**config.mk**
```make
export PLATFORM = asap7
export DESIGN_NAME = irq_pending_ctrl
export DESIGN_NICKNAME = d
export VERILOG_FILES = /design/src/rtl/irq_pending_ctrl.sv
export SDC_FILE = /design/constraint.sdc
export NUM_CORES = 1
export LEC_CHECK = 0
export BUFFER_PORTS_ARGS = -buffer_cell BUFx2_ASAP7_75t_R
export CORE_AREA = 1 1 8.5 8.7
export CORNER = WC
export CTS_CLUSTER_SIZE = 30
export DETAILED_ROUTE_END_ITERATION = 10
export DIE_AREA = 0 0 9.5 9.7
export PLACE_DENSITY = 0.72
export REMOVE_ABC_BUFFERS = 1
export SYNTH_ARGS = -nofsm -noshare
export SYNTH_HDL_FRONTEND = slang
export SYNTH_SLANG_ARGS = --single-unit
```
**constraint.sdc**
```tcl
# times in ps, capacitances in fF
create_clock -name clk -period 700 [get_ports clk]
set_input_delay 70 -clock clk [delete_from_list [all_inputs] [get_ports clk]]
set_output_delay 70 -clock clk [all_outputs]
set_load 3 [all_outputs]
```
**src/rtl/irq_pending_ctrl.sv**
```systemverilog
// Interrupt-request front end: synchronises N raw request lines, latches rising
// edges into per-source pending bits, masks them, and presents the lowest-index
// candidate through a valid/ack handshake. Ack clears the presented pending bit.
module irq_pending_ctrl #(
  parameter int unsigned N      = 8,
  parameter int unsigned CODE_W = 3
) (
  input  logic              clk,
  input  logic              rst_n,
  input  logic [N-1:0]      irq_in,
  input  logic [N-1:0]      mask,
  input  logic              irq_ack,
  output logic              irq_valid,
  output logic [CODE_W-1:0] irq_code,
  output logic [N-1:0]      pending,
  output logic              dropped
);

  localparam logic StIdle    = 1'b0;
  localparam logic StPresent = 1'b1;

  logic [N-1:0]      s1_q, s2_q, s3_q;
  logic [N-1:0]      pending_q, pending_d;
  logic              dropped_q, dropped_d;
  logic              state_q, state_d;
  logic [CODE_W-1:0] code_q, code_d;

  logic [N-1:0]      rise;
  logic [N-1:0]      clr;
  logic [N-1:0]      cand;
  logic              cand_any;
  logic [CODE_W-1:0] cand_idx;

  // Two-flop synchroniser plus one history stage for edge detection.
  always_ff @(posedge clk or negedge rst_n) begin
    if (!rst_n) begin
      s1_q <= '0;
      s2_q <= '0;
      s3_q <= '0;
    end else begin
      s1_q <= irq_in;
      s2_q <= s1_q;
      s3_q <= s2_q;
    end
  end

  // Edge detect, ack-driven clear and the pending/dropped next state; set wins over clear.
  always_comb begin
    rise      = s2_q & ~s3_q;
    clr       = '0;
    if (state_q == StPresent && irq_ack) begin
      clr[code_q] = 1'b1;
    end
    pending_d = (pending_q & ~clr) | rise;
    dropped_d = |(rise & pending_q & ~clr);
  end

  // Priority pick over unmasked pending bits: lowest index wins.
  always_comb begin
    cand     = pending_q & ~mask;
    cand_any = |cand;
    cand_idx = '0;
    for (int i = N - 1; i >= 0; i--) begin
      if (cand[i]) begin
        cand_idx = CODE_W'(i);
      end
    end
  end

  // Handshake FSM: the code is captured on grant and frozen until ack.
  always_comb begin
    state_d = state_q;
    code_d  = code_q;
    unique case (state_q)
      StIdle: begin
        if (cand_any) begin
          code_d  = cand_idx;
          state_d = StPresent;
        end
      end
      StPresent: begin
        if (irq_ack) begin
          state_d = StIdle;
        end
      end
      default: state_d = StIdle;
    endcase
  end

  // State, code, pending and dropped registers.
  always_ff @(posedge clk or negedge rst_n) begin
    if (!rst_n) begin
      state_q   <= StIdle;
      code_q    <= '0;
      pending_q <= '0;
      dropped_q <= 1'b0;
    end else begin
      state_q   <= state_d;
      code_q    <= code_d;
      pending_q <= pending_d;
      dropped_q <= dropped_d;
    end
  end

  assign irq_valid = (state_q == StPresent);
  assign irq_code  = code_q;
  assign pending   = pending_q;
  assign dropped   = dropped_q;

endmodule

```
Word level (Yosys, flattened, before mapping)
Cells that the tools add are included.
{"block": "word_totals", "word_cells": 38, "out_inout_bits": 13, "register_bits": 37, "input_bits": 19}
{"block": "classes", "order_cmp": 2, "n_reduce_logical": 5, "n_bitwise": 10, "mux": 14}
{"operator": "bitwise AND 8 bit", "count": 5}
{"operator": "two-way mux 3 bit", "count": 8}
{"operator": "NOT 8 bit", "count": 3}
{"operator": "OR reduction 8 bit", "count": 2}
{"operator": "two-way mux 8 bit", "count": 1}
{"operator": "bitwise OR 8 bit", "count": 1}
{"operator": "< comparator 3 x 4 -> 1 bit (second input constant)", "count": 1}
{"operator": "demux 1 bit (select 3 bit)", "count": 1}
{"operator": "greater-or-equal comparator 3 x 1 -> 1 bit (second input constant)", "count": 1}
{"operator": "two-way mux 1 bit", "count": 3}
{"operator": "logical AND 1 bit", "count": 2}
{"operator": "case mux 1 bit (2 select lines)", "count": 1}
{"operator": "AND reduction 2 bit", "count": 1}
{"operator": "NOT 1 bit", "count": 1}

Longest topological paths before layout
Gate-level depths: netlist (run 1).
{"block": "depth", "word_depth": 10, "ltp_mapped": 6, "ltp_nobuf": 5}

Least setup slack after synthesis (run 1)
OpenSTA, ideal clock, no wires.
{"block": "synth_timing", "path_kind": "register to register", "from": "register state_q (netlist: irq_valid)", "to": "register dropped_q (netlist: dropped)", "arrival_time_ps": 331.0, "required_ps": 685.6, "setup_slack_ps": 354.6, "path_stages_with_launch": 7, "cell_sequence": "DFFASRHQNx1 -> BUFx12f -> INVx6 -> AND3x4 -> AOI21x1 -> AO32x1 -> OR5x1"}
{"block": "synth_between", "elab_chain_cells": 5}
{"element": "start: declaration", "line_no": "25", "source": "logic state_q, state_d;"}
{"element": "start signal: assignment", "line_no": "93", "source": "state_q <= StIdle;"}
{"element": "start signal: assignment", "line_no": "98", "source": "state_q <= state_d;"}
{"element": "logical AND 1 bit", "line_no": "51", "source": "if (state_q == StPresent && irq_ack) begin"}
{"element": "two-way mux 8 bit", "line_no": "51"}
{"element": "NOT 8 bit", "line_no": "55", "source": "dropped_d = |(rise & pending_q & ~clr);"}
{"element": "bitwise AND 8 bit", "line_no": "55"}
{"element": "OR reduction 8 bit", "line_no": "55"}
{"element": "named net dropped_d", "line_no": "24", "source": "logic dropped_q, dropped_d;"}
{"element": "end signal: assignment", "line_no": "101", "source": "dropped_q <= dropped_d;"}
{"element": "end: declaration", "line_no": "24"}
The timed path passes the listed nets, and every way through them passes these cells.
A chain may end at the register's enable or synchronous reset.

Worst setup path after layout (run 1)
Same ends and word-level chain as after synthesis.

==> results by group, run 1 <==
Status
  • Status: complete, no violations

Timing
  • Setup WS post-layout: ~320 ps
  • RSZ-0062 raised after global routing: false
  • Count of final setup violators: 0
  • Slew Viols, Final: 0
  • Worst Tran Pin Value: ~240 ps
  • Relative slew slack: around a quarter
  • Final Hold Fails: 0
  • Post-Route Skew: 9.05 ps
  • Final period utilization: 54.4%
  • Fmax: around 2.6 GHz
  • Tmin final: 381 ps
  • Setup tns final: 0 ps

Synthesis
  • Synth Register Bits: 37
  • Post-Syn Area per Cell: between 0.15 and 0.2 µm²
  • Synth warnings: 1
  • Post-synthesis cell count: between 100 and 150
  • Mapped Area: between 20 and 25 µm²
  • Distinct cells, synth: 22
  • Post-synthesis sequential area ratio: between 60 and 70%

Critical path
  • Levels on crit path: 5
  • Crit-path max cell delay: between 150 and 200 ps
  • WP data required: a little under 800 ps
  • Buffer and inverter count on the worst path: 1
  • Worst setup SP type: flop
  • Critical R2R Launch: irq_valid
  • Slowest cell on the critical path: DFFASRHQNx1
  • CP cell instances: INVx6 > AND3x4 > AOI21x1 > AO32x1 > OR5x1
  • Reg2Reg Depth: 5
  • CP Capture Type: flop
  • Critical path origin: irq_valid
  • Worst Path Max Fanout: 7
  • Worst setup endpoint: dropped
  • Critical path class: reg -> reg
  • Worst reg-to-reg setup slack: about 320 ps
  • CP top delay family: flip-flops
  • Worst R2R End: dropped
  • Crit path DAT: between 400 and 500 ps

Detailed routing
  • DRC Markers: 0
  • Routed wire length: about 360 µm
  • M3 WL: 174 µm
  • Initial drt markers: 69
  • Vias/cell: 5.02
  • Routed via count: 1331
  • WL M2: about 140 µm
  • Routed Antenna Nets: 0
  • Pre-antenna DRT Iters: 2
  • Drt wl/cell: about 1.3 µm
  • WL M4: approximately 36 µm

Cells and area
  • Fraction of layout cells with a size suffix above 1: around 33%
  • Area Growth Syn to Fin: 30.4%
  • Final core occ: approximately half
  • Commonest cells after routing, fill and taps aside: BUFx2 (45), DFFASRHQNx1 (37), TIEHIx1 (37)
  • Commonest non-fill, non-tap cell in the layout: BUFx2
  • Nets: roughly 230
  • Diode count: 0

Worst hold path
  • Worst min-delay path startpoint: irq_ack
  • Worst hold path type: in -> reg

Die
  • Die Width: 9.50 µm
  • Initial Util: approximately two fifths
  • Core Area: 56.3 µm²
  • DIE AREA: 92.2 µm²
  • Die height: a little under 10 µm
  • I/O Pins: 32
  • Row count: 28

Global routing
  • First-pass GRT wire length: around 560 µm
  • Number of global-route vias before repair: roughly 1200
  • GRT overflow: 0
  • GRT Overall Usage: about 4.8%
  • Largest net degree at the start of global routing: 38

Clock tree
  • Worst skew pair latency: roughly 78 ps
  • CTS Sinks: 37
  • Worst-path clk slew: between 40 and 50 ps
  • Post-CTS setup buffers: 0
  • CTS tree: done
  • Max Root-Sink Buffers: 2
  • H-tree levels: 2
  • CTS Buf Count: 5
  • Root buf cell: BUFx2

Place
  • Final GP Congestion: around 0.57
  • DP HPWL: about 280 µm
  • Port-buffer cells: 31
  • Placement Setup Slack: 321 ps

Flow run
  • Max_cap viols: 0

Pwr
  • Worst VDD drop: between 1000 and 1500 µV
  • Power per Cell Area: ~5400 nW/µm²
  • Leak: 228 nW
## cell type report
class,instances,area (µm²)
sequential,37,14.0
clock buffer,8,0.846
tap,56,1.63
tie,37,1.62
fill,282,27.9
multi-input combinational,56,5.99
inverter,32,1.50
timing repair buffer,39,2.84
## sequential cells by signal, summed over array words and instances (netlist names)
name,flops
s1_q,8
s2_q,8
irq_code,3
s3_q,8
dropped,1
pending,8
irq_valid,1
## cell families (layout without fill, tap and decap cells)
family,count (synthesis),count (layout),share of synthesized area (%)
AOI/OAI and AO/OA,31,31,16.2
and+or+nand+nor,25,25,11.2
other,1,37,0.200
buffers and inverters,33,79,8.08
DFF,37,37,64.3
## Yosys cell counts, drive strengths merged
| master | number | share of area [%] |
|---|---|---|
| DFFASRHQN | 37 | 64 |
| INV | 32 | 6.9 |
| AOI21 | 10 | 5.3 |
| AND2 | 7 | 2.8 |
| OR2 | 7 | 2.8 |
| AO21 | 6 | 2.4 |
| AND3 | 4 | 2.7 |
| AO32 | 4 | 2.1 |
| NOR2 | 3 | 1.2 |
| OAI21 | 3 | 1.6 |
| OAI22 | 3 | 2.0 |
| AO22 | 2 | 1.2 |
| OA211 | 2 | 1.1 |
| OR3 | 2 | 0.80 |
| BUF | 1 | 1.2 |
| NAND2 | 1 | 0.40 |
| OA21 | 1 | 0.47 |
| OR5 | 1 | 0.53 |
| TIEHI | 1 | 0.20 |
## through the flow
step	std cells	instance area (µm²)	total power [W]	hold slack (ps)
global placement	249	27.0	0.000123	67.3
global route	265	28.5	0.000159	0.288
detailed placement	249	27.0	0.000124	68.3
finish	265	28.5	0.000154	8.56
CTS	265	28.5	0.000155	5.13
floorplan	162	23.1	0.000108	41.8
## power by group
group | switching [W] | total, W | internal (W)
sequential | 0.0000117 | 0.0000666 | 0.0000547
combinational | 0.0000296 | 0.0000558 | 0.0000261
clock | 0.0000150 | 0.0000312 | 0.0000161
## worst min-delay path by stage
| stage | cells after the start | endpoint |
|---|---|---|
| 3_3_place_gp | 1 | s2_q[4] |
| 4_1_cts | 2 | irq_valid |
| 2_1_floorplan | 0 | dropped |
| 6_report | 2 | irq_valid |
| 5_1_grt | 2 | irq_valid |
| 3_5_place_dp | 1 | s2_q[4] |
## repair_timing
action / 4_1_cts / 5_1_grt
hold buffers: 8 / 0
hold endpoints to repair: 8 / 0
resized for setup: 0 / 0
## per-layer routing
| layer | global-route usage, % | vias up | share of wire [%] |
|---|---|---|---|
| M1 | - | 526 | - |
| M2 | 10.3 | 743 | 39 |
| M3 | 9.37 | 54 | 49 |
| M4 | 2.43 | 8 | 10 |
| M5 | 1.71 | 0 | 2.0 |
| M6 | 0 | 0 | 0 |
| M7 | 0 | - | 0 |
(Power assumes the default switching activity.)
==> inputs of run 2 (changes only) <==
PLACE_DENSITY = 0.75   (was 0.72)
clock period = 310 ps   (was 700 ps; I/O delays follow)
==> results by group, run 2 (synthesis results as in run 1) <==
Detailed routing
  • Drt wl/cell: 1.28 µm (-5.2%)
  • DRC Markers: 0 (unchanged)
  • Routed wire length: 405 µm (+13%)
  • Initial drt markers: 39 (-43%)
  • Pre-antenna DRT Iters: 4 (+2)
  • Routed Antenna Nets: 0 (unchanged)
  • Routed via count: 1557 (+17%)
  • Vias/cell: 4.91 (-2.2%)

Clock tree
  • Worst-path clk slew: 46 ps (about the same)
  • CTS Buf Count: 5 (unchanged)
  • H-tree levels: 2 (unchanged)
  • CTS tree: done
  • Worst skew pair latency: 74 ps (-4 ps)
  • CTS Sinks: 37 (unchanged)
  • Root buf cell: BUFx2
  • Max Root-Sink Buffers: 2 (unchanged)

Cells and area
  • Commonest cells after routing, fill and taps aside: BUFx2 (78), DFFASRHQNx1 (37), TIEHIx1 (37)
  • Area of the multi-input gates: 5.99 µm² (unchanged)
  • Fillers: 294 (+4.3%)
  • Nets: 279 (+23%)
  • Fraction of layout cells with a size suffix above 1: 47.1% (+14 points)
  • Commonest non-fill, non-tap cell in the layout: BUFx2
  • Storage cell area: 14.0 µm² (unchanged)
  • Final core occ: 57.8% (+7.3 points)
  • Area Growth Syn to Fin: 49.2%
  • Diode count: 0 (unchanged)

Global routing
  • GRT Overall Usage: 5.71% (+0.87 points)
  • Largest net degree at the start of global routing: 38 (unchanged)
  • Number of global-route vias before repair: 1539 (+27%)
  • GRT overflow: 0 (unchanged)
  • First-pass GRT wire length: 653 µm (+16%)

Timing
  • Worst Tran Pin Value: 247 ps (+6.77 ps)
  • RSZ-0062 raised after global routing: true
  • Slew Viols, Final: 0 (unchanged)
  • Relative slew slack: 22.7% (-2.1 points)
  • Worst hold slack: 18.0 ps (+9.47 ps)
  • Tmin final: 326 ps (-54.4 ps)
  • Post-Route Skew: 6.17 ps (-2.88 ps)
  • Setup WS post-layout: -16.2 ps (-336 ps)
  • Count of final setup violators: 3 (+3)
  • Final period utilization: 105% (+51 points)
  • Final Hold Fails: 0 (unchanged)
  • Fmax: 3.07 GHz (+17%)

Critical path
  • Levels on crit path: 5 (unchanged)
  • Worst setup endpoint: dropped
  • Crit-path max cell delay: 125 ps (-35 ps)
  • Worst R2R End: dropped
  • Buffer and inverter count on the worst path: 1 (unchanged)
  • Reg2Reg Depth: 5 (unchanged)
  • Crit path DAT: 401 ps (-55 ps)
  • Critical R2R Launch: irq_valid
  • Critical path origin: irq_valid
  • Worst setup SP type: flop
  • Worst reg-to-reg setup slack: -16 ps (-336 ps)
  • Slowest cell on the critical path: DFFASRHQNx1
  • Critical path class: reg -> reg
  • Worst Path Max Fanout: 4 (-3)
  • CP Capture Type: flop
  • WP data required: 385 ps (-390 ps)
  • CP top delay family: flip-flops
  • CP cell instances: INVx6 > AND3x4 > AOI21x1 > AO32x1 > OR5x1

Pwr
  • Worst VDD drop: 2340 µV (+99%)
  • Leak: 310 nW (+36%)
  • Power per Cell Area: 12000 nW/µm² (+120%)
  • Final Power: 0.000392 W (+160%)

Die
  • Row count: 28 (unchanged)
  • DIE AREA: 92.2 µm² (unchanged)
  • Die Width: 9.50 µm (unchanged)
  • I/O Pins: 32 (unchanged)
  • Core Area: 56.3 µm² (unchanged)
  • Die height: 9.70 µm (unchanged)
  • Initial Util: 38.7% (unchanged)

Status
  • Status: complete, but fails checks
  • Failing checks: negative setup slack

Worst hold path
  • Worst hold path type: in -> async

Place
  • Port-buffer cells: 31 (unchanged)
  • Final GP Congestion: 0.525 (-8.2%)
  • DP HPWL: 307 µm (+9.0%)

Flow run
  • Max_cap viols: 0 (unchanged)
[run 2: changes by cell type in the layout (fill, tap and decap cells not counted), sizes merged]
cell  change
BUF      +52
[run 2: metal layers]
metal / vias to the layer above / wire length (µm) / track usage, %
M4: 9 / 50 / 3.20
M3: 76 / 215 / 12.3
M6: 0 / 0 / 0
M1: 630 / - / -
M2: 842 / 132 / 10.6
M5: 0 / 7 / 1.71
M7: - / 0 / 0
[run 2: layout make-up]
cell class / count / share of cell area [%]
inverter: 32 / 4.70
timing repair buffer: 91 / 22.0
multi-input combinational: 56 / 18.4
sequential: 37 / 43.1
clock buffer: 8 / 1.79
tap: 56 / 5.02
tie: 37 / 4.97
[run 2: power by group]
group | internal [W] | switching (W) | total [W] | leakage, nW
Clock | 0.0000202 | 0.0000318 | 0.0000519 | 7.54
Combinational | 0.000108 | 0.0000933 | 0.000202 | 205
Sequential | 0.000124 | 0.0000146 | 0.000138 | 96.9
[run 2: repair_timing]
action	in CTS	in global routing
hold endpoints to repair	40	0
setup endpoints to repair	10	13
pin swaps	10	2
setup buffers	9	6
resized for setup	3	22
hold buffers	27	0
[run 2: worst reg2reg max path, stage by stage, from the launching register on]
cell and delay, ps:
DFFASRHQNx1 125, INVx6 22, AND3x4 45, AOI21x1 18
AO32x1 45, OR5x1 72
[run 2: worst min path at each step]
stage	from	to	depth (start not counted)	slack [ps]
2_1_floorplan	rst_n	dropped	0	3
3_3_place_gp	irq_in[6]	s1_q[6]	1	38
3_5_place_dp	irq_in[0]	s1_q[0]	1	38
4_1_cts	irq_ack	irq_valid	4	13
5_1_grt	irq_ack	irq_valid	4	13
6_report	rst_n	pending[1]	2	18
[run 2: through the flow]
stage               cell area (µm²)  std cells  setup slack (ps)  setup TNS (ps)
finish                         32.6        317             -16.2           -23.1
global route                   32.6        317             -23.4           -78.2
CTS                            31.7        311             -15.9           -18.3
detailed placement             28.3        267             -24.0           -31.7
global placement               28.3        267             -18.6           -23.9
floorplan                      23.1        162             -64.9           -64.9
==> inputs of run 3 (changes only) <==
BUFFER_PORTS_ARGS = default   (was -buffer_cell BUFx2_ASAP7_75t_R)
CORE_AREA = 1 1 7.2 10.4   (was 1 1 8.5 8.7)
DIE_AREA = 0 0 8.2 11.4   (was 0 0 9.5 9.7)
DONT_BUFFER_PORTS = 1   (was default)
HOLD_SLACK_MARGIN = 15.0   (was default)
PLACE_DENSITY = 0.68   (was 0.75)
==> results by group, run 3 (synthesis results as in run 1) <==
Status
  • Status: complete, but fails checks
  • Failing checks: negative setup slack

Timing
  • Setup WS post-layout: -19.4 ps (-3.17 ps)
  • Worst hold slack: 16.4 ps (-1.67 ps)
  • RSZ-0062 raised after global routing: true
  • Post-Route Skew: 6.43 ps (+0.252 ps)
  • Fmax: 3.04 GHz (-0.96%)
  • Slew Viols, Final: 0 (unchanged)
  • Tmin final: 329 ps (+3.17 ps)
  • Worst Tran Pin Value: 246 ps (-1.13 ps)
  • Final Hold Fails: 0 (unchanged)
  • Final period utilization: 106% (+1.0 points)
  • Count of final setup violators: 2 (-1)
  • Relative slew slack: 23.1% (+0.35 points)

Critical path
  • Reg2Reg Depth: 5 (unchanged)
  • Worst setup SP type: flop
  • WP data required: 386 ps (about the same)
  • Critical path class: reg -> reg
  • Worst Path Max Fanout: 4 (unchanged)
  • CP Capture Type: flop
  • Crit path DAT: 406 ps (+4 ps)

Pwr
  • Worst VDD drop: 2380 µV (+1.9%)
  • Leak: 270 nW (-13%)
  • Power per Cell Area: 11500 nW/µm² (-4.4%)

Die
  • Die height: 11.4 µm (+18%)
  • Row count: 34 (+21%)
  • I/O Pins: 32 (unchanged)
  • Initial Util: 38.6% (-0.12 points)
  • Die Width: 8.20 µm (-14%)
  • Core Area: 56.5 µm² (+0.31%)
  • DIE AREA: 93.5 µm² (+1.4%)

Clock tree
  • H-tree levels: 2 (unchanged)
  • Worst skew pair latency: 75 ps (about the same)
  • Root buf cell: BUFx2
  • CTS Sinks: 37 (unchanged)
  • CTS tree: done
  • CTS Buf Count: 5 (unchanged)
  • Max Root-Sink Buffers: 2 (unchanged)
  • Worst-path clk slew: 47 ps (about the same)

Cells and area
  • Diode count: 0 (unchanged)
  • Commonest cells after routing, fill and taps aside: BUFx2 (74), DFFASRHQNx1 (37), TIEHIx1 (37)
  • Fraction of layout cells with a size suffix above 1: 43.8% (-3.3 points)
  • Commonest non-fill, non-tap cell in the layout: BUFx2
  • Final core occ: 55.2% (-2.6 points)
  • Nets: 261 (-6.5%)
  • Area Growth Syn to Fin: 42.9%

Detailed routing
  • Pre-antenna DRT Iters: 2 (-2)
  • Initial drt markers: 42 (+7.7%)
  • Drt wl/cell: 1.25 µm (-1.8%)
  • Routed wire length: 389 µm (-4.0%)
  • Vias/cell: 4.83 (-1.7%)
  • DRC Markers: 0 (unchanged)
  • Routed via count: 1497 (-3.9%)
  • Routed Antenna Nets: 0 (unchanged)

Flow run
  • Max_cap viols: 0 (unchanged)

Place
  • DP HPWL: 283 µm (-7.8%)
  • Port-buffer cells: 0 (-100%)
  • Final GP Congestion: 0.577 (+9.8%)

Global routing
  • Largest net degree at the start of global routing: 38 (unchanged)
  • GRT Overall Usage: 5.39% (-0.32 points)
  • Number of global-route vias before repair: 1482 (-3.7%)
  • GRT overflow: 0 (unchanged)
  • First-pass GRT wire length: 633 µm (-3.1%)

Worst hold path
  • Worst hold path type: in -> async
run 3: cell count changes in the layout (fill, tap and decap cells not counted), sizes merged:
cell	before	now
BUF	99	80
run 3: power by group:
part	total, W	switching, W	internal (W)	leakage [nW]
logic	0.000164	0.0000851	0.0000789	164
registers	0.000140	0.0000158	0.000124	96.9
clock network	0.0000556	0.0000318	0.0000238	8.96
run 3: path summary, 6_finish.rpt:
check / from / end / slack (ps)
setup / recovery: irq_valid / dropped / -19
hold / removal: rst_n / irq_code[0] / 16
setup reg to reg: irq_valid / dropped / -19
hold reg to reg: s2_q[4] / s3_q[4] / 63
max in group asynchronous: rst_n / pending[6] / 233
min in group clk: mask[4] / irq_code[1] / 22
run 3: area by class of cell:
| cell class | instances | area (µm²) |
|---|---|---|
| inverter | 32 | 1.56 |
| timing repair buffer | 73 | 5.39 |
| multi-input combinational | 56 | 5.99 |
| sequential | 37 | 14.0 |
| clock buffer | 7 | 0.612 |
| fill | 306 | 25.3 |
| tie | 37 | 1.62 |
| tap | 68 | 1.98 |
run 3: metal layers:
| metal | routed length (µm) | vias to the layer above | track usage (%) |
|---|---|---|---|
| M1 | - | 593 | - |
| M2 | 119 | 805 | 9.28 |
| M3 | 215 | 84 | 12.3 |
| M4 | 43 | 15 | 2.70 |
| M5 | 12 | 0 | 1.85 |
| M6 | 0 | 0 | 0 |
| M7 | 0 | - | 0 |
run 3: timing repair:
action                                 in CTS  in global routing
gates resized for setup                     1                  7
hold buffers                               45                  1
setup buffers                               1                  4
endpoints found under the hold margin      51                  2
setup endpoints to repair                   3                  8
pin swaps                                   3                  5
run 3: through the flow:
step | setup TNS [ps] | total power (W) | cell area (µm²) | instances | setup slack [ps]
after floorplan | -64.9 | 0.000243 | 23.1 | 162 | -64.9
after global placement | -19.2 | 0.000285 | 26.7 | 252 | -19.2
after detailed placement | -21.8 | 0.000287 | 26.7 | 252 | -21.8
after CTS | -21.4 | 0.000355 | 30.7 | 305 | -21.4
after global routing | -38.8 | 0.000375 | 31.2 | 310 | -26.8
final | -21.9 | 0.000359 | 31.2 | 310 | -19.4
run 3: critical path, cell delays in order, from the launching register on:
cell         delay [ps]
DFFASRHQNx1         125
INVx6                21
AND3x4               45
AOI21x1              18
AO32x1               48
OR5x1                72
